The PDK used here is IHP SG13G2 with a modified .lib file: the timing, capacitance and power values were changed, while the .lef, .gds and wire RC files are unchanged. All results below are for the modified .lib, and differ from what the original PDK gives.

`src/rtl/hazard_ctrl_pkg.sv`:
```
// Shared pipeline definitions for the hazard controller: FSM state encoding,
// EX forwarding select codes and the register-match helper used by every rule.
package hazard_ctrl_pkg;

  localparam int REGW = 5;
  typedef logic [REGW-1:0] regnum_t;

  typedef enum logic [1:0] {
    ST_RUN     = 2'd0,
    ST_MEMWAIT = 2'd1,
    ST_ERROR   = 2'd2
  } state_e;

  localparam logic [1:0] FWD_REGFILE  = 2'b00;
  localparam logic [1:0] FWD_RESULT_W = 2'b01;
  localparam logic [1:0] FWD_ALUOUT_M = 2'b10;

  // $zero is never a real producer, so a match on register 0 never counts.
  function automatic logic reg_hit(input regnum_t src, input logic wr_en, input regnum_t dst);
    return wr_en && (src != '0) && (src == dst);
  endfunction

  function automatic logic [1:0] fwd_e_sel(input regnum_t src,
                                           input logic rw_m, input regnum_t wr_m,
                                           input logic rw_w, input regnum_t wr_w);
    if (reg_hit(src, rw_m, wr_m)) return FWD_ALUOUT_M;
    if (reg_hit(src, rw_w, wr_w)) return FWD_RESULT_W;
    return FWD_REGFILE;
  endfunction

endpackage

```
`src/rtl/hazard_ctrl_sat_counter.sv`:
```
// Saturating up-counter: counts cycles with inc_i high, sticks at all-ones,
// synchronous clear has priority over increment.
module sat_counter #(
  parameter int WIDTH = 16
) (
  input  logic             clk,
  input  logic             clear_i,
  input  logic             inc_i,
  output logic [WIDTH-1:0] count_o
);

  logic [WIDTH-1:0] count_q;
  logic [WIDTH-1:0] count_d;

  always_comb begin
    count_d = count_q;
    if (inc_i && (count_q != '1)) count_d = count_q + 1'b1;
  end

  always_ff @(posedge clk) begin
    if (clear_i) count_q <= '0;
    else         count_q <= count_d;
  end

  assign count_o = count_q;

endmodule

```
`src/rtl/hazard_ctrl.sv`:
```
// Pipeline hazard controller: forwarding selects, load-use / branch stalls,
// and a memory-wait FSM that freezes the pipe and latches a timeout error.
module hazard_ctrl
  import hazard_ctrl_pkg::*;
#(
  parameter int TIMEOUT = 255,
  parameter int CNTW    = 16
) (
  input  logic            clk,
  input  logic            reset,
  input  logic [4:0]      Rs_D,
  input  logic [4:0]      Rt_D,
  input  logic [4:0]      Rs_E,
  input  logic [4:0]      Rt_E,
  input  logic [4:0]      WriteReg_E,
  input  logic [4:0]      WriteReg_M,
  input  logic [4:0]      WriteReg_W,
  input  logic            RegWrite_E,
  input  logic            RegWrite_M,
  input  logic            RegWrite_W,
  input  logic            MemtoReg_E,
  input  logic            MemtoReg_M,
  input  logic            Branch_D,
  input  logic            MemReq_M,
  input  logic            MemReady_M,
  output logic            StallF,
  output logic            StallD,
  output logic            StallE,
  output logic            StallM,
  output logic            FlushE,
  output logic            FlushW,
  output logic            ForwardA_D,
  output logic            ForwardB_D,
  output logic [1:0]      ForwardA_E,
  output logic [1:0]      ForwardB_E,
  output logic            MemTimeout,
  output logic [CNTW-1:0] StallCycles
);

  localparam int WAITW = (TIMEOUT < 2) ? 1 : $clog2(TIMEOUT + 1);
  localparam logic [WAITW-1:0] TIMEOUT_W = WAITW'(TIMEOUT);

  state_e           state_q;
  logic [WAITW-1:0] wait_cnt_q;
  logic             mem_timeout_q;

  logic memstall, lwstall, branchstall, hold_all;

  assign ForwardA_E = fwd_e_sel(Rs_E, RegWrite_M, WriteReg_M, RegWrite_W, WriteReg_W);
  assign ForwardB_E = fwd_e_sel(Rt_E, RegWrite_M, WriteReg_M, RegWrite_W, WriteReg_W);
  assign ForwardA_D = reg_hit(Rs_D, RegWrite_M, WriteReg_M);
  assign ForwardB_D = reg_hit(Rt_D, RegWrite_M, WriteReg_M);

  assign memstall    = MemReq_M && !MemReady_M;
  assign lwstall     = reg_hit(Rs_D, MemtoReg_E, WriteReg_E) || reg_hit(Rt_D, MemtoReg_E, WriteReg_E);
  assign branchstall = Branch_D &&
                       (reg_hit(Rs_D, RegWrite_E, WriteReg_E) || reg_hit(Rt_D, RegWrite_E, WriteReg_E) ||
                        reg_hit(Rs_D, MemtoReg_M, WriteReg_M) || reg_hit(Rt_D, MemtoReg_M, WriteReg_M));

  // While reset is asserted the FSM is treated as RUN, so ERROR cannot freeze the pipe.
  assign hold_all = memstall || ((state_q == ST_ERROR) && !reset);

  always_comb begin
    StallF = 1'b0;
    StallD = 1'b0;
    StallE = 1'b0;
    StallM = 1'b0;
    FlushE = 1'b0;
    FlushW = 1'b0;
    if (hold_all) begin
      StallF = 1'b1;
      StallD = 1'b1;
      StallE = 1'b1;
      StallM = 1'b1;
      FlushW = 1'b1;
    end else begin
      StallF = lwstall || branchstall;
      StallD = lwstall || branchstall;
      FlushE = lwstall || branchstall;
    end
  end

  always_ff @(posedge clk) begin
    if (reset) begin
      state_q       <= ST_RUN;
      wait_cnt_q    <= '0;
      mem_timeout_q <= 1'b0;
    end else begin
      case (state_q)
        ST_RUN: begin
          if (memstall) begin
            state_q    <= ST_MEMWAIT;
            wait_cnt_q <= WAITW'(1);
          end else begin
            wait_cnt_q <= '0;
          end
        end
        ST_MEMWAIT: begin
          // An acknowledge in the same cycle as the timeout still completes the access.
          if (MemReady_M) begin
            state_q    <= ST_RUN;
            wait_cnt_q <= '0;
          end else if (wait_cnt_q == TIMEOUT_W) begin
            state_q       <= ST_ERROR;
            mem_timeout_q <= 1'b1;
          end else begin
            wait_cnt_q <= wait_cnt_q + 1'b1;
          end
        end
        ST_ERROR: begin
          state_q <= ST_ERROR;
        end
        default: begin
          state_q    <= ST_RUN;
          wait_cnt_q <= '0;
        end
      endcase
    end
  end

  assign MemTimeout = mem_timeout_q;

  sat_counter #(
    .WIDTH (CNTW)
  ) u_stall_cnt (
    .clk     (clk),
    .clear_i (reset),
    .inc_i   (StallF),
    .count_o (StallCycles)
  );

endmodule

```
`config.mk`:
```
export PLATFORM = ihp-sg13g2
export DESIGN_NAME = hazard_ctrl
export DESIGN_NICKNAME = d
export VERILOG_FILES = /design/src/rtl/hazard_ctrl_pkg.sv /design/src/rtl/hazard_ctrl_sat_counter.sv /design/src/rtl/hazard_ctrl.sv
export SDC_FILE = /design/constraint.sdc
export NUM_CORES = 1
export LEC_CHECK = 0
export CORE_UTILIZATION = 50
export CTS_BUF_LIST = sg13g2_buf_8
export DETAILED_ROUTE_END_ITERATION = 6
export DONT_BUFFER_PORTS = 1
export HOLD_SLACK_MARGIN = 0.05
export LIB_FILES = /design/modified/sg13g2_stdcell_typ_1p20V_25C.lib
export PLACE_DENSITY = 0.69
export SLEW_MARGIN = 20
export SYNTH_ARGS = -nofsm -noshare
export SYNTH_HDL_FRONTEND = slang
export SYNTH_HIERARCHICAL = 1
export SYNTH_SLANG_ARGS = --single-unit
```
`constraint.sdc`:
```
create_clock -name clk -period 2.3 [get_ports clk]
set_clock_uncertainty 0.2 [all_clocks]
set_input_delay 0.69 -clock clk [delete_from_list [all_inputs] [get_ports clk]]
set_output_delay 0.69 -clock clk [all_outputs]
set_load 0.02 [all_outputs]
```
`ihp-sg13g2_excerpts/config.mk`:
```
# From ihp-sg13g2/config.mk (excerpt)
# The design's config.mk overrides what is set with ?=.
export DONT_USE_CELLS += \
sg13g2_lgcp_1 \
sg13g2_sighold \
sg13g2_slgcp_1 \
sg13g2_dfrbp_2
export CORE_MARGIN ?= 17.5
export PLACE_DENSITY ?= 0.65
export MIN_ROUTING_LAYER    ?= Metal2
export MAX_ROUTING_LAYER    ?= Metal5
```
`ihp-sg13g2_excerpts/tech.lef`:
```
# From ihp-sg13g2/lef/sg13g2_tech.lef (excerpt)
LAYER Metal1
  TYPE ROUTING ;
  DIRECTION HORIZONTAL ;
  PITCH 0.42 ;
  WIDTH 0.16 ;
END Metal1
LAYER Metal2
  TYPE ROUTING ;
  DIRECTION VERTICAL ;
  PITCH 0.48 ;
  WIDTH 0.20 ;
END Metal2
LAYER Metal3
  TYPE ROUTING ;
  DIRECTION HORIZONTAL ;
  PITCH 0.42 ;
  WIDTH 0.20 ;
END Metal3
LAYER Metal4
  TYPE ROUTING ;
  DIRECTION VERTICAL ;
  PITCH 0.48 ;
  WIDTH 0.20 ;
END Metal4
LAYER Metal5
  TYPE ROUTING ;
  DIRECTION HORIZONTAL ;
  PITCH 0.42 ;
  WIDTH 0.20 ;
END Metal5
# From ihp-sg13g2/lef/sg13g2_stdcell.lef (excerpt)
SITE CoreSite
  CLASS CORE ;
  SIZE 0.48 BY 3.78 ;
END CoreSite
```
`ihp-sg13g2_excerpts/setRC.tcl`:
```
# From ihp-sg13g2/setRC.tcl (excerpt)
# Resistance in kohm and capacitance in pF, per um of wire. Final timing uses extracted values instead.
set_layer_rc -layer Metal2 -resistance 2.53519E-03 -capacitance 1.69121E-04
set_layer_rc -layer Metal3 -resistance 1.54329E-03 -capacitance 1.82832E-04
set_layer_rc -layer Metal4 -resistance 6.31424E-04 -capacitance 1.66454E-04
set_layer_rc -layer Metal5 -resistance 6.84051E-04 -capacitance 8.57431E-05
set_wire_rc -signal -resistance 2.07259E-03 -capacitance 1.73072E-04
set_wire_rc -clock -resistance 2.48603E-03 -capacitance 1.44812E-04
```
`ihp-sg13g2_excerpts/modified/cells.lib`:
```
/* Modified .lib (not the original IHP SG13G2 values) */
/* An excerpt, not the whole library; the values are the modified ones that the flow read. Cells:
   for some kinds of gate, the type with the most instances after synthesis of the first run. It
   also covers part of the worst setup path after synthesis of the first run. Delay tables are given
   for some arcs of that path, cut to the rows and columns near its slews and loads. The other
   tables are samples, cut to their first index points. Everything else is left out. */
/* /design/modified/sg13g2_stdcell_typ_1p20V_25C.lib (modified) */
library (sg13g2_stdcell_typ_1p20V_25C) {
  delay_model : table_lookup;
  capacitive_load_unit (1,pf);
  leakage_power_unit : "1pW";
  time_unit : "1ns";
  voltage_unit : "1V";
  nom_voltage : 1.2;
  power_lut_template (POWER_7x7ds1) {
    variable_1 : input_transition_time;
    variable_2 : total_output_net_capacitance;
  }
  lu_table_template (TIMING_DELAY_7x7ds1) {
    variable_1 : input_net_transition;
    variable_2 : total_output_net_capacitance;
  }
  power_lut_template (passive_POWER_7x1ds1) {
    variable_1 : input_transition_time;
  }
  cell (sg13g2_a21oi_1) {
    area : 9.072;
    cell_leakage_power : 99.595;
    pin (Y) {
      direction : "output";
      function : "!((A1*A2)+B1)";
      timing () {
        related_pin : "A1";
        timing_sense : negative_unate;
        timing_type : combinational;
        cell_rise (TIMING_DELAY_7x7ds1) {
          index_1 ("0.0186, 0.0966");
          index_2 ("0.001, 0.0234, 0.039");
          values ( \
            "0.0379973, 0.144749, 0.217676", \
            "0.0588447, 0.171041, 0.244311" \
          );
        }
      }
      internal_power () {
        related_pin : "B1";
        rise_power (POWER_7x7ds1) {
          index_1 ("0.0186, 0.0966");
          index_2 ("0.001, 0.0234, 0.039");
          values ( \
            "0.00229297, 0.00275047, 0.00270826", \
            "0.00223219, 0.00249601, 0.00254512" \
          );
        }
      }
    }
    pin (A1) {
      direction : "input";
      capacitance : 0.00352629;
    }
    pin (A2) {
      direction : "input";
      capacitance : 0.0035679;
    }
    pin (B1) {
      direction : "input";
      capacitance : 0.0033676;
    }
  }
  cell (sg13g2_and2_1) {
    area : 9.072;
    cell_leakage_power : 161.004;
    pin (X) {
      direction : "output";
      function : "(A*B)";
      timing () {
        related_pin : "A";
        timing_sense : positive_unate;
        timing_type : combinational;
        cell_rise (TIMING_DELAY_7x7ds1) {
          index_1 ("0.0186, 0.0966, 0.174");
          index_2 ("0.001, 0.0234");
          values ( \
            "0.0749162, 0.152643", \
            "0.111291, 0.190117", \
            "0.13516, 0.21492" \
          );
        }
      }
    }
    pin (A) {
      direction : "input";
      capacitance : 0.00266969;
    }
    pin (B) {
      direction : "input";
      capacitance : 0.00266293;
    }
  }
  cell (sg13g2_buf_1) {
    area : 7.2576;
    cell_leakage_power : 169.888;
    pin (X) {
      direction : "output";
      function : "A";
      timing () {
        related_pin : "A";
        timing_sense : positive_unate;
        timing_type : combinational;
        cell_fall (TIMING_DELAY_7x7ds1) {
          index_1 ("0.3294, 0.6408");
          index_2 ("0.001, 0.0234, 0.039");
          values ( \
            "0.171215, 0.25102, 0.296122", \
            "0.217584, 0.306081, 0.351228" \
          );
        }
      }
    }
    pin (A) {
      direction : "input";
      capacitance : 0.00319138;
    }
  }
  cell (sg13g2_dfrbpq_1) {
    area : 48.9888;
    cell_leakage_power : 428.833;
    pin (Q) {
      direction : "output";
      function : "IQ";
      timing () {
        related_pin : "CLK";
        timing_sense : non_unate;
        timing_type : rising_edge;
        cell_rise (TIMING_DELAY_7x7ds1) {
          index_1 ("0.0186, 0.0966, 0.174");
          index_2 ("0.001, 0.0234");
          values ( \
            "0.196953, 0.279161", \
            "0.244293, 0.327225", \
            "0.276636, 0.359415" \
          );
        }
      }
    }
    pin (CLK) {
      direction : "input";
      capacitance : 0.00404373;
      internal_power () {
        rise_power (passive_POWER_7x1ds1) {
          index_1 ("0.0186, 0.0966");
          values ( \
            "0.0127038, 0.0122596" \
          );
        }
      }
    }
    pin (D) {
      direction : "input";
      capacitance : 0.00207265;
    }
    pin (RESET_B) {
      direction : "input";
      capacitance : 0.00742652;
    }
    ff (IQ,IQN) {
      clear : "RESET_B'";
      clocked_on : "CLK";
      next_state : "D";
    }
  }
  cell (sg13g2_inv_1) {
    area : 5.4432;
    cell_leakage_power : 59.223;
    pin (Y) {
      direction : "output";
      function : "!(A)";
      timing () {
        related_pin : "A";
        timing_sense : negative_unate;
        timing_type : combinational;
        cell_rise (TIMING_DELAY_7x7ds1) {
          index_1 ("0.0186, 0.0966, 0.174");
          index_2 ("0.001, 0.0234, 0.039");
          values ( \
            "0.0248833, 0.102725, 0.155046", \
            "0.0481984, 0.154129, 0.208534", \
            "0.0598458, 0.194846, 0.255597" \
          );
        }
      }
    }
    pin (A) {
      direction : "input";
      capacitance : 0.00407178;
    }
  }
  cell (sg13g2_mux2_1) {
    area : 18.144;
    cell_leakage_power : 231.559;
    pin (X) {
      direction : "output";
      function : "(!S*A0)+(S*A1)";
      timing () {
        related_pin : "A0";
        timing_sense : positive_unate;
        timing_type : combinational;
        cell_rise (TIMING_DELAY_7x7ds1) {
          index_1 ("0.0186, 0.0966, 0.174");
          index_2 ("0.001, 0.0234, 0.039");
          values ( \
            "0.0832059, 0.157582, 0.204333", \
            "0.120608, 0.195335, 0.242187", \
            "0.14606, 0.221728, 0.26873" \
          );
        }
      }
    }
    pin (A0) {
      direction : "input";
      capacitance : 0.00316983;
    }
    pin (A1) {
      direction : "input";
      capacitance : 0.00328846;
    }
    pin (S) {
      direction : "input";
      capacitance : 0.00575735;
    }
  }
  cell (sg13g2_nand3_1) {
    area : 9.072;
    cell_leakage_power : 123.802;
    pin (Y) {
      direction : "output";
      function : "!(A*B*C)";
    }
    pin (A) {
      direction : "input";
      capacitance : 0.00388769;
    }
    pin (B) {
      direction : "input";
      capacitance : 0.00406281;
    }
    pin (C) {
      direction : "input";
      capacitance : 0.00402188;
    }
  }
  cell (sg13g2_nand3b_1) {
    area : 12.7008;
    pin (Y) {
      direction : "output";
      function : "!(!A_N*B*C)";
      timing () {
        related_pin : "C";
        timing_sense : negative_unate;
        timing_type : combinational;
        cell_fall (TIMING_DELAY_7x7ds1) {
          index_1 ("0.0186, 0.0966, 0.174");
          index_2 ("0.0234, 0.039, 0.0648");
          values ( \
            "0.255204, 0.376384, 0.57679", \
            "0.295036, 0.416866, 0.617547", \
            "0.328936, 0.452352, 0.653528" \
          );
        }
      }
    }
    pin (A_N) {
      direction : "input";
      capacitance : 0.00300046;
    }
    pin (B) {
      direction : "input";
      capacitance : 0.00401367;
    }
    pin (C) {
      direction : "input";
      capacitance : 0.00403628;
    }
  }
  cell (sg13g2_nor2b_1) {
    area : 9.072;
    pin (Y) {
      direction : "output";
      function : "!(A+!B_N)";
      timing () {
        related_pin : "B_N";
        timing_sense : positive_unate;
        timing_type : combinational;
        cell_rise (TIMING_DELAY_7x7ds1) {
          index_1 ("0.0186, 0.0966, 0.174");
          index_2 ("0.001, 0.0234, 0.039");
          values ( \
            "0.0862687, 0.243839, 0.351593", \
            "0.126515, 0.284382, 0.392467", \
            "0.152387, 0.310471, 0.418517" \
          );
        }
      }
    }
    pin (A) {
      direction : "input";
      capacitance : 0.00362512;
    }
    pin (B_N) {
      direction : "input";
      capacitance : 0.00280975;
    }
  }
  cell (sg13g2_nor4_1) {
    area : 10.8864;
    cell_leakage_power : 104.75;
    pin (Y) {
      direction : "output";
      function : "!(A+B+C+D)";
      timing () {
        related_pin : "A";
        timing_sense : negative_unate;
        timing_type : combinational;
        cell_fall (TIMING_DELAY_7x7ds1) {
          index_1 ("0.0186, 0.0966");
          index_2 ("0.001, 0.0234, 0.039");
          values ( \
            "0.0353681, 0.10103, 0.143779", \
            "0.0767615, 0.158473, 0.203183" \
          );
        }
      }
    }
    pin (A) {
      direction : "input";
      capacitance : 0.00370357;
    }
    pin (B) {
      direction : "input";
      capacitance : 0.00372372;
    }
    pin (C) {
      direction : "input";
      capacitance : 0.00368569;
    }
    pin (D) {
      direction : "input";
      capacitance : 0.00351241;
    }
  }
  cell (sg13g2_nor4_2) {
    area : 21.7728;
    pin (Y) {
      direction : "output";
      function : "!(A+B+C+D)";
      timing () {
        related_pin : "A";
        timing_sense : negative_unate;
        timing_type : combinational;
        cell_rise (TIMING_DELAY_7x7ds1) {
          index_1 ("0.0186, 0.0966");
          index_2 ("0.001, 0.0468, 0.078");
          values ( \
            "0.133445, 0.463337, 0.684593", \
            "0.163992, 0.494544, 0.716594" \
          );
        }
      }
    }
    pin (A) {
      direction : "input";
      capacitance : 0.00714101;
    }
    pin (B) {
      direction : "input";
      capacitance : 0.00708928;
    }
    pin (C) {
      direction : "input";
      capacitance : 0.00703335;
    }
    pin (D) {
      direction : "input";
      capacitance : 0.00686212;
    }
  }
  cell (sg13g2_o21ai_1) {
    area : 9.072;
    cell_leakage_power : 129.173;
    pin (Y) {
      direction : "output";
      function : "!((A1+A2)*B1)";
      timing () {
        related_pin : "A1";
        timing_sense : negative_unate;
        timing_type : combinational;
        cell_rise (TIMING_DELAY_7x7ds1) {
          index_1 ("0.0186, 0.0966, 0.174");
          index_2 ("0.001, 0.0234");
          values ( \
            "0.0594889, 0.199028", \
            "0.08486, 0.227868", \
            "0.101357, 0.252551" \
          );
        }
      }
    }
    pin (A1) {
      direction : "input";
      capacitance : 0.00428187;
    }
    pin (A2) {
      direction : "input";
      capacitance : 0.00424256;
    }
    pin (B1) {
      direction : "input";
      capacitance : 0.00407623;
    }
  }
  cell (sg13g2_or3_2) {
    area : 14.5152;
    cell_leakage_power : 252.17;
    pin (X) {
      direction : "output";
      function : "(A+B+C)";
      timing () {
        related_pin : "A";
        timing_sense : positive_unate;
        timing_type : combinational;
        cell_rise (TIMING_DELAY_7x7ds1) {
          index_1 ("0.0186, 0.0966, 0.174");
          index_2 ("0.001, 0.0468");
          values ( \
            "0.0893624, 0.177751", \
            "0.141894, 0.231131", \
            "0.179531, 0.271201" \
          );
        }
      }
    }
    pin (A) {
      direction : "input";
      capacitance : 0.00266326;
    }
    pin (B) {
      direction : "input";
      capacitance : 0.00259719;
    }
    pin (C) {
      direction : "input";
      capacitance : 0.00246861;
    }
  }
  cell (sg13g2_tiehi) {
    area : 7.2576;
    cell_leakage_power : 59.2274;
    pin (L_HI) {
      direction : "output";
      function : "1";
    }
  }
  cell (sg13g2_xnor2_1) {
    area : 14.5152;
    cell_leakage_power : 173.343;
    pin (Y) {
      direction : "output";
      function : "!(A^B)";
      timing () {
        related_pin : "A";
        timing_sense : non_unate;
        timing_type : combinational;
        cell_rise (TIMING_DELAY_7x7ds1) {
          index_1 ("0.0186, 0.0966");
          index_2 ("0.001, 0.0234");
          values ( \
            "0.070171, 0.240475", \
            "0.1057, 0.281972" \
          );
        }
      }
      internal_power () {
        related_pin : "B";
        rise_power (POWER_7x7ds1) {
          index_1 ("0.0186, 0.0966, 0.174");
          index_2 ("0.001, 0.0234");
          values ( \
            "0.00898877, 0.00895141", \
            "0.00860774, 0.00878589", \
            "0.00861405, 0.00880164" \
          );
        }
      }
    }
    pin (A) {
      direction : "input";
      capacitance : 0.00601532;
    }
    pin (B) {
      direction : "input";
      capacitance : 0.00544449;
    }
  }
}
```
The following results are with the modified .lib, not the original.
=== After elaboration in Yosys (flattened, before gate mapping) ===
Index checks and enable logic that the tools add are counted.

* Flip-flop bits (word level): 27
* Bits in latches: 0
* Bits in writable memories: 0
* ROM bits: 0
* Input port bits: 45
* Output and inout port bits: 29
* Logic and storage cells: 92
* Memories kept: 0

* $add $sub $neg: 2
* Multipliers: 0
* Div/mod/pow operators: 0
* $lt $le $gt $ge: 0
* Eq/ne operators: 15
* Shift-type cells: 0
* Multiplexer cells: 25
* Bitwise logic cells: 2
* Reduce and logical (&&, ||, !) cells: 44

{| class="wikitable"
|+ Operators by type and width
! kind !! count
|-
| $eq A5 B5 Y1 || 8
|-
| $logic_and A1 B1 Y1 || 28
|-
| $pmux W8 S3 || 1
|-
| $mux W2 || 11
|-
| $reduce_bool A5 Y1 || 4
|-
| $add A16 B1 Y16 const B || 1
|-
| $mux W8 || 2
|-
| $ne A16 B16 Y1 const B || 1
|-
| $mux W1 || 10
|-
| $add A8 B1 Y8 const B || 1
|-
| $eq A8 B8 Y1 const B || 1
|-
| $logic_or A1 B1 Y1 || 6
|-
| $ne A3 B3 Y1 const B || 2
|-
| $pmux W2 S3 || 1
|-
| $reduce_and A2 Y1 || 2
|-
| $reduce_and A3 Y1 || 1
|-
| $eq A2 B1 Y1 const B || 1
|-
| $eq A2 B2 Y1 const B || 1
|-
| $logic_not A1 Y1 || 2
|-
| $logic_not A2 Y1 || 1
|-
| $ne A2 B2 Y1 const B || 1
|-
| $not A1 Y1 || 2
|}

=== Logic depth before layout (Yosys ltp) ===
Gate-level depths: netlist of the first run.

* Depth after elaboration: 10
* Mapped depth: 9
* Gate-level depth less buffers: 9

=== Hierarchy ===
The synthesis of the first run kept the hierarchy.

{| class="wikitable"
|+ Modules (own cells, without submodules)
! module !! instances !! cells each !! area an instance (sq um) !! seq. area each (sq um)
|-
| hazard_ctrl || 1 || 150 || 2061.1 || 538.9
|-
| sat_counter || 1 || 96 || 1567.6 || 783.8
|}

=== Worst setup path before layout of the first run ===
No wires, ideal clock.

* Path type: input to output
* From: input port Rt_D[4]
* To: output port StallF
* Arrival time: 1.907 ns
* Required time: 1.410 ns
* Setup slack: -0.497 ns
* Cell stages on the path: 6
* Path buffers: 1
* Cells stage by stage: nor4_2 nor2b_1 nor4_1 o21ai_1 nand3b_1 buf_1

* Word-level cells in the longest chain between the ends: 9
* Elaborated cells between the ends (all ways): 16
* Classes of those cells: eq/ne: 2; mux: 1; reduce/logical: 13

{| class="wikitable"
|+ Ends and longest elaborated chain
! what !! line !! text
|-
| from (decl) || hazard_ctrl.sv:12 || <nowiki>input logic [4:0] Rt_D,</nowiki>
|-
| $reduce_bool A5 Y1 || hazard_ctrl_pkg.sv:20 || <nowiki>return wr_en && (src != '0) && (src == dst);</nowiki>
|-
| $logic_and A1 B1 Y1 (2 in a row) || hazard_ctrl_pkg.sv:20 ||
|-
| $logic_or A1 B1 Y1 (2 in a row) || hazard_ctrl.sv:57 || <nowiki>(reg_hit(Rs_D, RegWrite_E, WriteReg_E) || reg_hit(Rt_D, RegWrite_E, WriteReg_E) ||</nowiki>
|-
| $logic_or A1 B1 Y1 || hazard_ctrl.sv:58 || <nowiki>reg_hit(Rs_D, MemtoReg_M, WriteReg_M) || reg_hit(Rt_D, MemtoReg_M, WriteReg_M));</nowiki>
|-
| $logic_and A1 B1 Y1 || hazard_ctrl.sv:56 || <nowiki>assign branchstall = Branch_D &&</nowiki>
|-
| $logic_or A1 B1 Y1 * || n/a ||
|-
| $mux W1 * || n/a ||
|-
| to (decl) || hazard_ctrl.sv:26 || <nowiki>output logic StallF,</nowiki>
|}

Mark *: on every way between the ends. The rest lies on a longest branch, timed or not.

=== Worst setup path in the final report of the first run ===
* From: input port Rt_D[4]
* To: output port StallD

* Word-level cells in the longest chain between the ends: 9
* Elaborated cells between the ends (all ways): 16
* Classes of those cells: eq/ne: 2; mux: 1; reduce/logical: 13

{| class="wikitable"
|+ Ends and longest elaborated chain
! what !! line !! text
|-
| $reduce_bool A5 Y1 || hazard_ctrl_pkg.sv:20 ||
|-
| $logic_and A1 B1 Y1 (2 in a row) || hazard_ctrl_pkg.sv:20 ||
|-
| $logic_or A1 B1 Y1 (2 in a row) || hazard_ctrl.sv:57 ||
|-
| $logic_or A1 B1 Y1 || hazard_ctrl.sv:58 ||
|-
| $logic_and A1 B1 Y1 || hazard_ctrl.sv:56 ||
|-
| $logic_or A1 B1 Y1 * || hazard_ctrl.sv:78 || <nowiki>StallD = lwstall || branchstall;</nowiki>
|-
| $mux W1 * || hazard_ctrl.sv:70 || <nowiki>if (hold_all) begin</nowiki>
|-
| to (decl) || hazard_ctrl.sv:27 || <nowiki>output logic StallD,</nowiki>
|}

Marked as above.

=== Cells and area after synthesis of the first run, for the excerpt's cell types ===
{| class="wikitable"
|+ Instances and area
! cell type !! count !! total area (sq um)
|-
| xnor2_1 || 28 || 406.4
|-
| dfrbpq_1 || 27 || 1322.7
|-
| a21oi_1 || 25 || 226.8
|-
| o21ai_1 || 19 || 172.4
|-
| nand3_1 || 15 || 136.1
|-
| nor4_1 || 13 || 141.5
|-
| and2_1 || 12 || 108.9
|-
| inv_1 || 11 || 59.9
|-
| nor2b_1 || 10 || 90.7
|-
| buf_1 || 5 || 36.3
|-
| mux2_1 || 4 || 72.6
|-
| nor4_2 || 3 || 65.3
|-
| nand3b_1 || 2 || 25.4
|-
| tiehi || 2 || 14.5
|-
| or3_2 || 1 || 14.5
|-
| other types (16) || 69 || 734.8
|-
| total || 246 || 3628.8
|}

=== Slew, load and delay along the worst setup path after synthesis of the first run ===
No wires, ideal clock.

* Path type: input to output
* Arrival at the input port: 0.6900 ns

{| class="wikitable"
|+ Arc by arc
! cell type !! arc !! edge in and out !! input slew (ns) !! output load (pF) !! arc delay (ns)
|-
| nor4_2 || A to Y || fall to rise || 0.0000 || 0.0028 || 0.1395
|-
| nor2b_1 || B_N to Y || rise to rise || 0.1037 || 0.0073 || 0.1732
|-
| nor4_1 || A to Y || rise to fall || 0.0948 || 0.0068 || 0.0968
|-
| o21ai_1 || A1 to Y || fall to rise || 0.0661 || 0.0078 || 0.1181
|-
| nand3b_1 || C to Y || rise to fall || 0.1048 || 0.0401 || 0.4290
|-
| buf_1 || A to X || fall to fall || 0.4534 || 0.0200 || 0.2603
|}

* Arrival time: 1.9068 ns
* Required time: 1.4100 ns
* Setup slack: -0.4968 ns

The following results are with the modified .lib, not the original.
==> impl_metrics.json, run 1 <==
{
  "drive_above_1_share_pct": 11.1,
  "dr.pass1.iters": 4,
  "crit_path_end_kind": "primary output",
  "slowest_stage": "nand3b_1",
  "routed_wl_um": 7300,
  "filler_cell_count": 393,
  "post-route-util_pct": 59.9,
  "diodes": 0,
  "dieArea_sq_um": 14400,
  "comb_power_share_pct": 8.1,
  "clk_path_buf_depth": 2,
  "synthCells": 246,
  "cts_tree": "done",
  "fin_crit_sh_pct": 118,
  "synthSimpleGateAreaFrac_pct": 29.9,
  "cp.arrival_ns": 1.81,
  "final_cell_mix": "xnor2_1, dfrbpq_1, tiehi",
  "switchingPower_uw": 199,
  "final_hold_viol_count": 0,
  "worstPathCellList": "nor4_2 -> nor2b_2 -> nor4_1 -> o21ai_1 -> nand3b_1 -> buf_1 -> buf_2",
  "io_buffers": 0,
  "status": "complete, but fails checks",
  "total_leakage_power_uw": 0.196,
  "worstReg2RegEnd": "u_stall_cnt/count_o[5]",
  "drv_slew": 0,
  "wl_metal4_um": 150,
  "h-tree-depth": 2,
  "hp-class": "reg2reg",
  "vias": 1870,
  "max-slew-margin-rel_pct": 83.6,
  "antenna_found_initial": 0,
  "drtIter0Drc": 102,
  "vias_per_cell": 6.30,
  "grt_use_total_pct": 7.09,
  "cts.sinks": 27,
  "fin_nets": 343,
  "sw_frac_of_total_pct": 17.5,
  "core_sq_um": 7030,
  "ys_seq_area_share_pct": 36.5,
  "vdd_drop_max_mv": 1.88,
  "num_rows": 22,
  "worstSetupPathType": "in2out",
  "drv_fanout": 0,
  "max_freq_mhz": 370,
  "power_density_nw_per_um2": 269,
  "min_period_ns": 2.70,
  "rsz0062_at_grt": "yes",
  "dp_hpwl_um": 5990,
  "cts_buffers": 5,
  "worst_pin_slew_ns": 0.411,
  "ff_latch_area_sq_um": 1320,
  "internal_power_uw": 935,
  "path_max_fanout": 3,
  "critPathLaunch": "Rt_D[4]",
  "drcViolationCount": 0,
  "clk_latency_ns": 0.21,
  "multi_input_comb_area_sq_um": 2300,
  "path_clk_slew_ns": 0.04,
  "grt_pass1_vias": 1913,
  "grt_pass1_wl_um": 11500,
  "ios": 74,
  "yosys.area_share.xor_xnor_pct": 16.0,
  "muxShareOfSynthArea_pct": 2.00,
  "start_util_pct": 51.7,
  "ys_ff_latch": 27,
  "required_ns": 1.41,
  "taps": 0,
  "ys_types": 31,
  "reg2reg_slack_ns": -0.02,
  "r2r_start": "state_q[0]",
  "final_common_cell": "xnor2_1",
  "max_cap_violations": 0,
  "metal3_length_um": 3560,
  "synth_area_sq_um": 3630,
  "synth_comb_area_leader": "simple AND/OR/NAND/NOR gates",
  "clock-root-buffer": "buf_8",
  "place.gp.congestion": 0.668,
  "violations": "negative setup slack",
  "detail-route-antenna-nets": 0,
  "die_y_um": 120,
  "finalSetupViolations": 23,
  "fin_ws_ns": -0.403,
  "fin_cells": 297,
  "grt_overflow": 0,
  "max_stage_delay_ns": 0.28,
  "grt_max_degree": 25,
  "highest_layer": "Metal4",
  "worstHoldPathCells": 2,
  "r2r_cells": 11,
  "syn_avg_cell_area_sq_um": 14.8,
  "seqPwrFrac_pct": 65.3,
  "placedCellCount": 289,
  "synth_compound_area_share_pct": 12.4,
  "wire_per_inst_um": 24.6,
  "crit_path_start_kind": "input pin",
  "yosysWarningCount": 4,
  "die_w_um": 120,
  "clockPowerShare_pct": 26.5,
  "wl_metal2_um": 3590,
  "cp-endpoint": "StallD",
  "syn2layout_area_growth_pct": 16.0
}
-- timing repair --
action / in CTS / in global routing
gates cloned: 0 / 0
pin swaps: 8 / 4
gates resized for setup: 9 / 3
setup buffers: 2 / 0
setup endpoints to repair: 25 / 28
hold buffers: 0 / 0
-- through the flow --
| step | worst slack, ns | power, uW | cell area, sq um | hold WS, ns | TNS, ns |
|---|---|---|---|---|---|
| 2_1_floorplan | -0.470 | 826 | 3880 | 0.160 | -4.62 |
| 3_3_place_gp | -0.453 | 836 | 4010 | 0.178 | -6.00 |
| 3_5_place_dp | -0.507 | 838 | 4010 | 0.183 | -7.06 |
| 4_1_cts | -0.407 | 1140 | 4190 | 0.199 | -4.59 |
| 5_1_grt | -0.520 | 1170 | 4210 | 0.220 | -7.74 |
| 6_report | -0.403 | 1130 | 4210 | 0.197 | -4.79 |
-- flip-flops by register name (all words and copies together), names as in the netlist --
name	cells
MemTimeout	1
state_q	2
u_stall_cnt/count_o	16
wait_cnt_q	8
-- cell type report --
type / instances / share of cell area, %
Clock buffer: 5 / 2.80
Clock inverter: 1 / 0.129
Inverter: 11 / 1.42
Multi-Input combinational cell: 200 / 54.5
Sequential cell: 27 / 31.4
Tie cell: 27 / 4.65
Timing Repair Buffer: 26 / 5.08
-- per-layer routing --
metal	vias to the layer above	GRT usage (%)
Metal5	-	0
Metal4	0	0
Metal3	43	12.4
Metal2	857	16.3
Metal1	970	-
-- how the worst min path moves through the flow --
stage / startpoint / to / slack, ns
after global placement: wait_cnt_q[4] / wait_cnt_q[4] / 0.18
after detailed placement: wait_cnt_q[4] / wait_cnt_q[4] / 0.18
after global routing: wait_cnt_q[4] / wait_cnt_q[4] / 0.22
after floorplan: wait_cnt_q[3] / wait_cnt_q[3] / 0.16
final: wait_cnt_q[4] / wait_cnt_q[4] / 0.20
after CTS: wait_cnt_q[4] / wait_cnt_q[4] / 0.20
-- power by group through the flow --
stage / clock network (uW) / registers, uW / logic, uW
after floorplan: 0 / 749 / 76.9
after CTS: 307 / 740 / 89.4
after global routing: 325 / 740 / 100
after detailed placement: 0 / 751 / 87.0
final: 301 / 741 / 91.9
after global placement: 0 / 751 / 85.5
-- cell families (layout without fill, tap and decap cells) --
| logic type | count (synthesis) | in the layout |
|---|---|---|
| other | 2 | 27 |
| muxes | 4 | 4 |
| buffers and inverters | 17 | 43 |
| xor gates and xnor gates | 40 | 40 |
| DFF | 27 | 27 |
| AOI/OAI and AO/OA | 48 | 48 |
| and+or+nand+nor | 108 | 108 |
-- worst max-delay path: cells and delay by family --
kind | cells | cell delay, ns
buffers and inverters | 2 | 0.30
AO/OA/AOI/OAI | 1 | 0.12
AND/OR/NAND/NOR | 4 | 0.70
-- cell usage after synthesis (all sizes together) --
cell	count	area share (%)
nand2b	3	0.75
nand2	13	2.6
or2	1	0.25
inv	11	1.7
a22oi	1	0.30
xnor2	28	11
a21o	2	0.70
nor2	11	2.3
nand3	15	3.8
o21ai	19	4.8
nor4	16	5.7
nor2b	10	2.5
a221oi	1	0.40
buf	6	1.3
tiehi	2	0.40
nor3	6	1.9
a21oi	25	6.3
nand3b	2	0.70
and2	12	3.0
dfrbpq	27	36
nand4	11	3.3
mux2	4	2.0
and4	4	1.7
xor2	12	4.8
or3	1	0.40
and3	3	1.1
(Power assumes the default switching activity.)
==> run 2: changes to the inputs <==
--- a/config.mk
+++ b/config.mk
@@ -5,13 +5,14 @@
 export SDC_FILE = /design/constraint.sdc
 export NUM_CORES = 1
 export LEC_CHECK = 0
-export CORE_UTILIZATION = 50
+export CORE_UTILIZATION = 59
 export CTS_BUF_LIST = sg13g2_buf_8
 export DETAILED_ROUTE_END_ITERATION = 6
 export DONT_BUFFER_PORTS = 1
 export HOLD_SLACK_MARGIN = 0.05
 export LIB_FILES = /design/modified/sg13g2_stdcell_typ_1p20V_25C.lib
-export PLACE_DENSITY = 0.69
+export PLACE_DENSITY = 0.8
+export RECOVER_POWER = 25
 export SLEW_MARGIN = 20
 export SYNTH_ARGS = -nofsm -noshare
 export SYNTH_HDL_FRONTEND = slang
The following results are with the modified .lib, not the original.
==> impl_metrics.json, run 2 (synthesis gave the netlist of run 1 again) <==
{
  "metal3_length_um": 3300,
  "fin_ws_ns": -0.316,
  "r2r_start": "state_q[0]",
  "grt_pass1_vias": 1914,
  "vias_per_cell": 6.02,
  "wl_metal2_um": 3850,
  "reg2reg_slack_ns": -0.03,
  "clk_latency_ns": 0.21,
  "min_period_ns": 2.62,
  "total_leakage_power_uw": 0.122,
  "dp_hpwl_um": 5770,
  "r2r_cells": 10,
  "rsz0062_at_grt": "yes",
  "diodes": 0,
  "die_y_um": 113,
  "status": "complete, but fails checks",
  "ios": 74,
  "path_max_fanout": 4,
  "whs_endpoint": "state_q[0]",
  "vias": 1806,
  "hp-class": "reg2reg",
  "place_ws_ns": -0.533,
  "path_clk_slew_ns": 0.05,
  "final_common_cell": "xnor2_1",
  "core_sq_um": 5880,
  "finalSetupViolations": 23,
  "wire_per_inst_um": 24.2,
  "grt_use_total_pct": 8.14,
  "h-tree-depth": 2,
  "critPathLaunch": "Rs_D[4]",
  "die_w_um": 113,
  "drv_fanout": 0,
  "dieArea_sq_um": 12900,
  "hold_path_startpoint": "state_q[1]",
  "largest_reg_flops": 16,
  "place.gp.congestion": 0.670,
  "fin_nets": 346,
  "antenna_found_initial": 0,
  "grt_pass1_wl_um": 11800,
  "final_hold_viol_count": 0,
  "syn2layout_area_growth_pct": 17.5,
  "max_cap_violations": 0,
  "cp.arrival_ns": 2.48,
  "max_freq_mhz": 382,
  "clk_path_buf_depth": 2,
  "drtIter0Drc": 99,
  "highest_layer": "Metal4",
  "required_ns": 2.16,
  "worst_pin_slew_ns": 0.441,
  "power_density_nw_per_um2": 266,
  "cts_tree": "done",
  "drcViolationCount": 0,
  "taps": 0,
  "wl_metal4_um": 102,
  "worstSetupPathType": "in2reg",
  "start_util_pct": 61.7,
  "post-route-util_pct": 72.5,
  "crit_path_start_kind": "input pin",
  "grt_overflow": 0,
  "drv_slew": 0,
  "drive_above_1_share_pct": 14.0,
  "max-slew-margin-rel_pct": 82.4,
  "dr.pass1.iters": 4,
  "worstHoldPathCells": 1,
  "crit_path_end_kind": "register",
  "grt_max_degree": 25,
  "vdd_drop_max_mv": 2.49,
  "num_rows": 20,
  "io_buffers": 0,
  "detail-route-antenna-nets": 0,
  "worstReg2RegEnd": "u_stall_cnt/count_o[14]",
  "cts.sinks": 27,
  "fin_crit_sh_pct": 114,
  "violations": "negative setup slack",
  "final_cell_mix": "xnor2_1, dfrbpq_1, tiehi",
  "clock-root-buffer": "buf_8",
  "routed_wl_um": 7250,
  "whs_ns": 0.193,
  "cts_buffers": 5
}
[run 2: worst max-delay path by stage]
stage               slack, ns  depth (start not counted)                       to
floorplan               -0.47                          6                   StallF
global placement        -0.45                         10  u_stall_cnt/count_o[14]
detailed placement      -0.53                         10  u_stall_cnt/count_o[14]
CTS                     -0.30                          6                   StallF
global route            -0.49                         11  u_stall_cnt/count_o[13]
finish                  -0.32                         11  u_stall_cnt/count_o[14]
[run 2: per-stage QoR]
step / cell area (sq um) / TNS, ns / std cells / power [uW]
detailed placement: 3970 / -6.19 / 283 / 833
finish: 4260 / -2.87 / 300 / 1130
global route: 4260 / -5.94 / 300 / 1170
global placement: 3970 / -5.63 / 283 / 832
floorplan: 3880 / -4.62 / 271 / 826
CTS: 4250 / -2.90 / 300 / 1140
[run 2: power by group]
group	internal (uW)	total (uW)	switching, uW
clock	158	301	144
combinational	42.7	91.1	48.4
sequential	734	741	6.86
total	934	1130	199
[run 2: worst max-delay path, cell delays in order]
cell,delay [ns]
xnor2_1,0.10
nand3_1,0.17
nor4_2,0.19
o21ai_1,0.12
nand3b_1,0.12
buf_1,0.14
buf_1,0.10
nand4_1,0.16
nor4_2,0.34
nand2_1,0.17
mux2_1,0.18
[run 2: area by class of cell]
cell class | count | area (sq um)
clock inverter | 1 | 5.44
multi-input combinational | 200 | 2340
tie | 27 | 196
clock buffer | 5 | 118
fill | 282 | 1610
timing repair buffer | 29 | 225
inverter | 11 | 59.9
sequential | 27 | 1320
[run 2: repair_timing]
item	CTS	global route
hold buffers	0	0
setup buffers	22	2
pin swaps	24	18
setup endpoints to repair	21	28
resized for setup	17	4
[run 2: per-layer routing]
| metal | GRT usage [%] | vias to the layer above |
|---|---|---|
| Metal5 | 0 | - |
| Metal4 | 0.113 | 0 |
| Metal3 | 13.0 | 26 |
| Metal2 | 20.3 | 806 |
| Metal1 | - | 974 |
==> run 3: changes to the inputs <==
--- a/config.mk
+++ b/config.mk
@@ -5,6 +5,7 @@
 export SDC_FILE = /design/constraint.sdc
 export NUM_CORES = 1
 export LEC_CHECK = 0
+export CAP_MARGIN = 20
 export CORE_UTILIZATION = 59
 export CTS_BUF_LIST = sg13g2_buf_8
 export DETAILED_ROUTE_END_ITERATION = 6
@@ -16,5 +17,4 @@
 export SLEW_MARGIN = 20
 export SYNTH_ARGS = -nofsm -noshare
 export SYNTH_HDL_FRONTEND = slang
-export SYNTH_HIERARCHICAL = 1
 export SYNTH_SLANG_ARGS = --single-unit
The following results are with the modified .lib, not the original.
==> impl_metrics.json, run 3 <==
{
  "yosys.area.top_type": "dfrbpq_1",
  "path_common_cell": "nor2_1",
  "yosysTopAreaCellShare_pct": 35.8,
  "cts_hold_buf": 0,
  "fin_cells": 310,
  "grt_pass1_wl_um": 11800,
  "r2r_start": "u_stall_cnt.count_o[11]",
  "synthCells": 259,
  "metal3_length_um": 2990,
  "vdd_drop_max_mv": 2.40,
  "dr.pass1.iters": 4,
  "slowest_stage": "nand4_1",
  "syn_avg_cell_area_sq_um": 14.2,
  "max-slew-margin-rel_pct": 87.3,
  "filler_cell_count": 280,
  "fin_ws_ns": -0.203,
  "fin_nets": 356,
  "ys_types": 30,
  "place.gp.congestion": 0.574,
  "wl_metal4_um": 210,
  "max_cap_violations": 0,
  "final_cell_mix": "dfrbpq_1, tiehi, nor2_1",
  "wire_per_inst_um": 24.7,
  "h-tree-depth": 2,
  "worstSetupPathType": "in2out",
  "ys_seq_area_share_pct": 35.8,
  "max_stage_delay_ns": 0.19,
  "crit_path_start_kind": "input pin",
  "cts_tree": "done",
  "wl_metal2_um": 4460,
  "seqPwrFrac_pct": 64.1,
  "drv_fanout": 0,
  "crit_path_end_kind": "primary output",
  "io_buffers": 0,
  "synth_top_cells_by_area": "dfrbpq_1, xnor2_1, xor2_1",
  "comb_power_share_pct": 9.7,
  "violations": "negative setup slack",
  "yosysWarningCount": 1,
  "fin_crit_sh_pct": 109,
  "synth_area_sq_um": 3690,
  "cts_buffers": 5,
  "status": "complete, but fails checks",
  "drive_above_1_share_pct": 11.3,
  "reg2reg_slack_ns": 0.13,
  "vias_per_cell": 6.09,
  "ys_ff_latch": 27,
  "drv_slew": 0,
  "grt_pass1_vias": 1912,
  "worst_pin_slew_ns": 0.317,
  "start_util_pct": 62.0,
  "final_hold_viol_count": 0,
  "hp-class": "reg2reg",
  "total_power_uw": 1150,
  "clk_path_buf_depth": 2,
  "r2r_cells": 8,
  "routed_wl_um": 7660,
  "min_period_ns": 2.50,
  "diodes": 0,
  "rsz0062_at_grt": "yes",
  "ios": 74,
  "path_clk_slew_ns": 0.04,
  "grt_use_total_pct": 8.06,
  "placedCellCount": 300,
  "switchingPower_uw": 206,
  "max_freq_mhz": 400,
  "cp-endpoint": "FlushE",
  "cp.arrival_ns": 1.61,
  "yosys-top-cells-count": "dfrbpq_1, nor2_1, xnor2_1",
  "power_density_nw_per_um2": 266,
  "critPathLaunch": "Rt_D[2]",
  "required_ns": 1.41,
  "syn2layout_area_growth_pct": 16.9,
  "core_sq_um": 5950,
  "worstReg2RegEnd": "u_stall_cnt.count_o[11]",
  "detail-route-antenna-nets": 0,
  "sw_frac_of_total_pct": 17.9,
  "clock-root-buffer": "buf_8",
  "grt_max_degree": 33,
  "worstPathCellList": "or2_1 -> a221oi_1 -> nand4_1 -> a21oi_1 -> nor2_1 -> nor2_1 -> buf_2",
  "die_y_um": 114,
  "largest_reg_flops": 16,
  "internal_power_uw": 942,
  "cts.sinks": 27,
  "drtIter0Drc": 122,
  "place_ws_ns": -0.231,
  "clockPowerShare_pct": 26.2,
  "dp_hpwl_um": 6230,
  "timing.setup.tns_ns": -0.674,
  "synth_ff_type": "dfrbpq_1",
  "synth_most_common_cell": "dfrbpq_1",
  "total_leakage_power_uw": 0.129,
  "taps": 0,
  "grt_overflow": 0,
  "clk_latency_ns": 0.21,
  "finalSetupViolations": 8,
  "num_rows": 20,
  "path_max_fanout": 4,
  "antenna_found_initial": 0,
  "drcViolationCount": 0,
  "die_w_um": 114,
  "vias": 1887,
  "dieArea_sq_um": 13000
}
==> run 3: worst max-delay path: cells and delay by family <==
kind	cells	cell delay, ns
simple gates	4	0.46
compound gates	2	0.30
buf+inv	1	0.15
==> run 3: cell type report <==
cell class	count	area [sq um]	share of cell area, %
clock buffer	5	118	2.73
sequential	27	1320	30.7
clock inverter	1	5.44	0.126
multi-input combinational	202	2280	52.9
tie	27	196	4.54
inverter	20	111	2.57
timing repair buffer	28	278	6.43
==> run 3: cell families (layout without fill, tap and decap cells) <==
family / Yosys count / in the layout / synth area share [%]
simple gates: 119 / 119 / 30.3
other cells: 1 / 27 / 0.197
xor+xnor: 37 / 37 / 14.6
buf+inv: 29 / 54 / 4.92
mux: 7 / 7 / 3.44
compound gates: 39 / 39 / 10.7
flops: 27 / 27 / 35.8
==> run 3: stage by stage <==
stage	utilization [%]	hold slack (ns)	area [sq um]
after floorplan	-	0.139	3960
after global placement	68.8	0.153	4090
after detailed placement	68.8	0.168	4090
after CTS	71.3	0.184	4240
after global routing	72.5	0.209	4310
final	72.5	0.183	4310
==> run 3: worst min path at each step <==
stage | start | end | slack (ns) | cells after the start
after floorplan | wait_cnt_q[3] | wait_cnt_q[3] | 0.14 | 2
after CTS | wait_cnt_q[3] | wait_cnt_q[3] | 0.18 | 2
after detailed placement | wait_cnt_q[3] | wait_cnt_q[3] | 0.17 | 2
after global routing | wait_cnt_q[3] | wait_cnt_q[3] | 0.21 | 2
after global placement | wait_cnt_q[3] | wait_cnt_q[3] | 0.15 | 2
final | wait_cnt_q[3] | wait_cnt_q[3] | 0.18 | 2
==> run 3: timing repair <==
item / in CTS / in global routing
setup endpoints to repair: 7 / 22
setup buffers: 0 / 5
gates resized for setup: 5 / 5
pin swaps: 7 / 10
==> run 3: power by group through the flow <==
stage / clock network [uW] / logic, uW / registers, uW
floorplan: 0 / 85.1 / 748
global placement: 0 / 101 / 746
detailed placement: 0 / 105 / 746
CTS: 307 / 106 / 736
global route: 323 / 121 / 736
finish: 300 / 111 / 736
==> run 3: metal layers <==
metal / track usage, % / part of all wire [%]
Metal2: 21.3 / 58
Metal5: 0 / 0.026
Metal4: 0 / 2.7
Metal3: 12.0 / 39
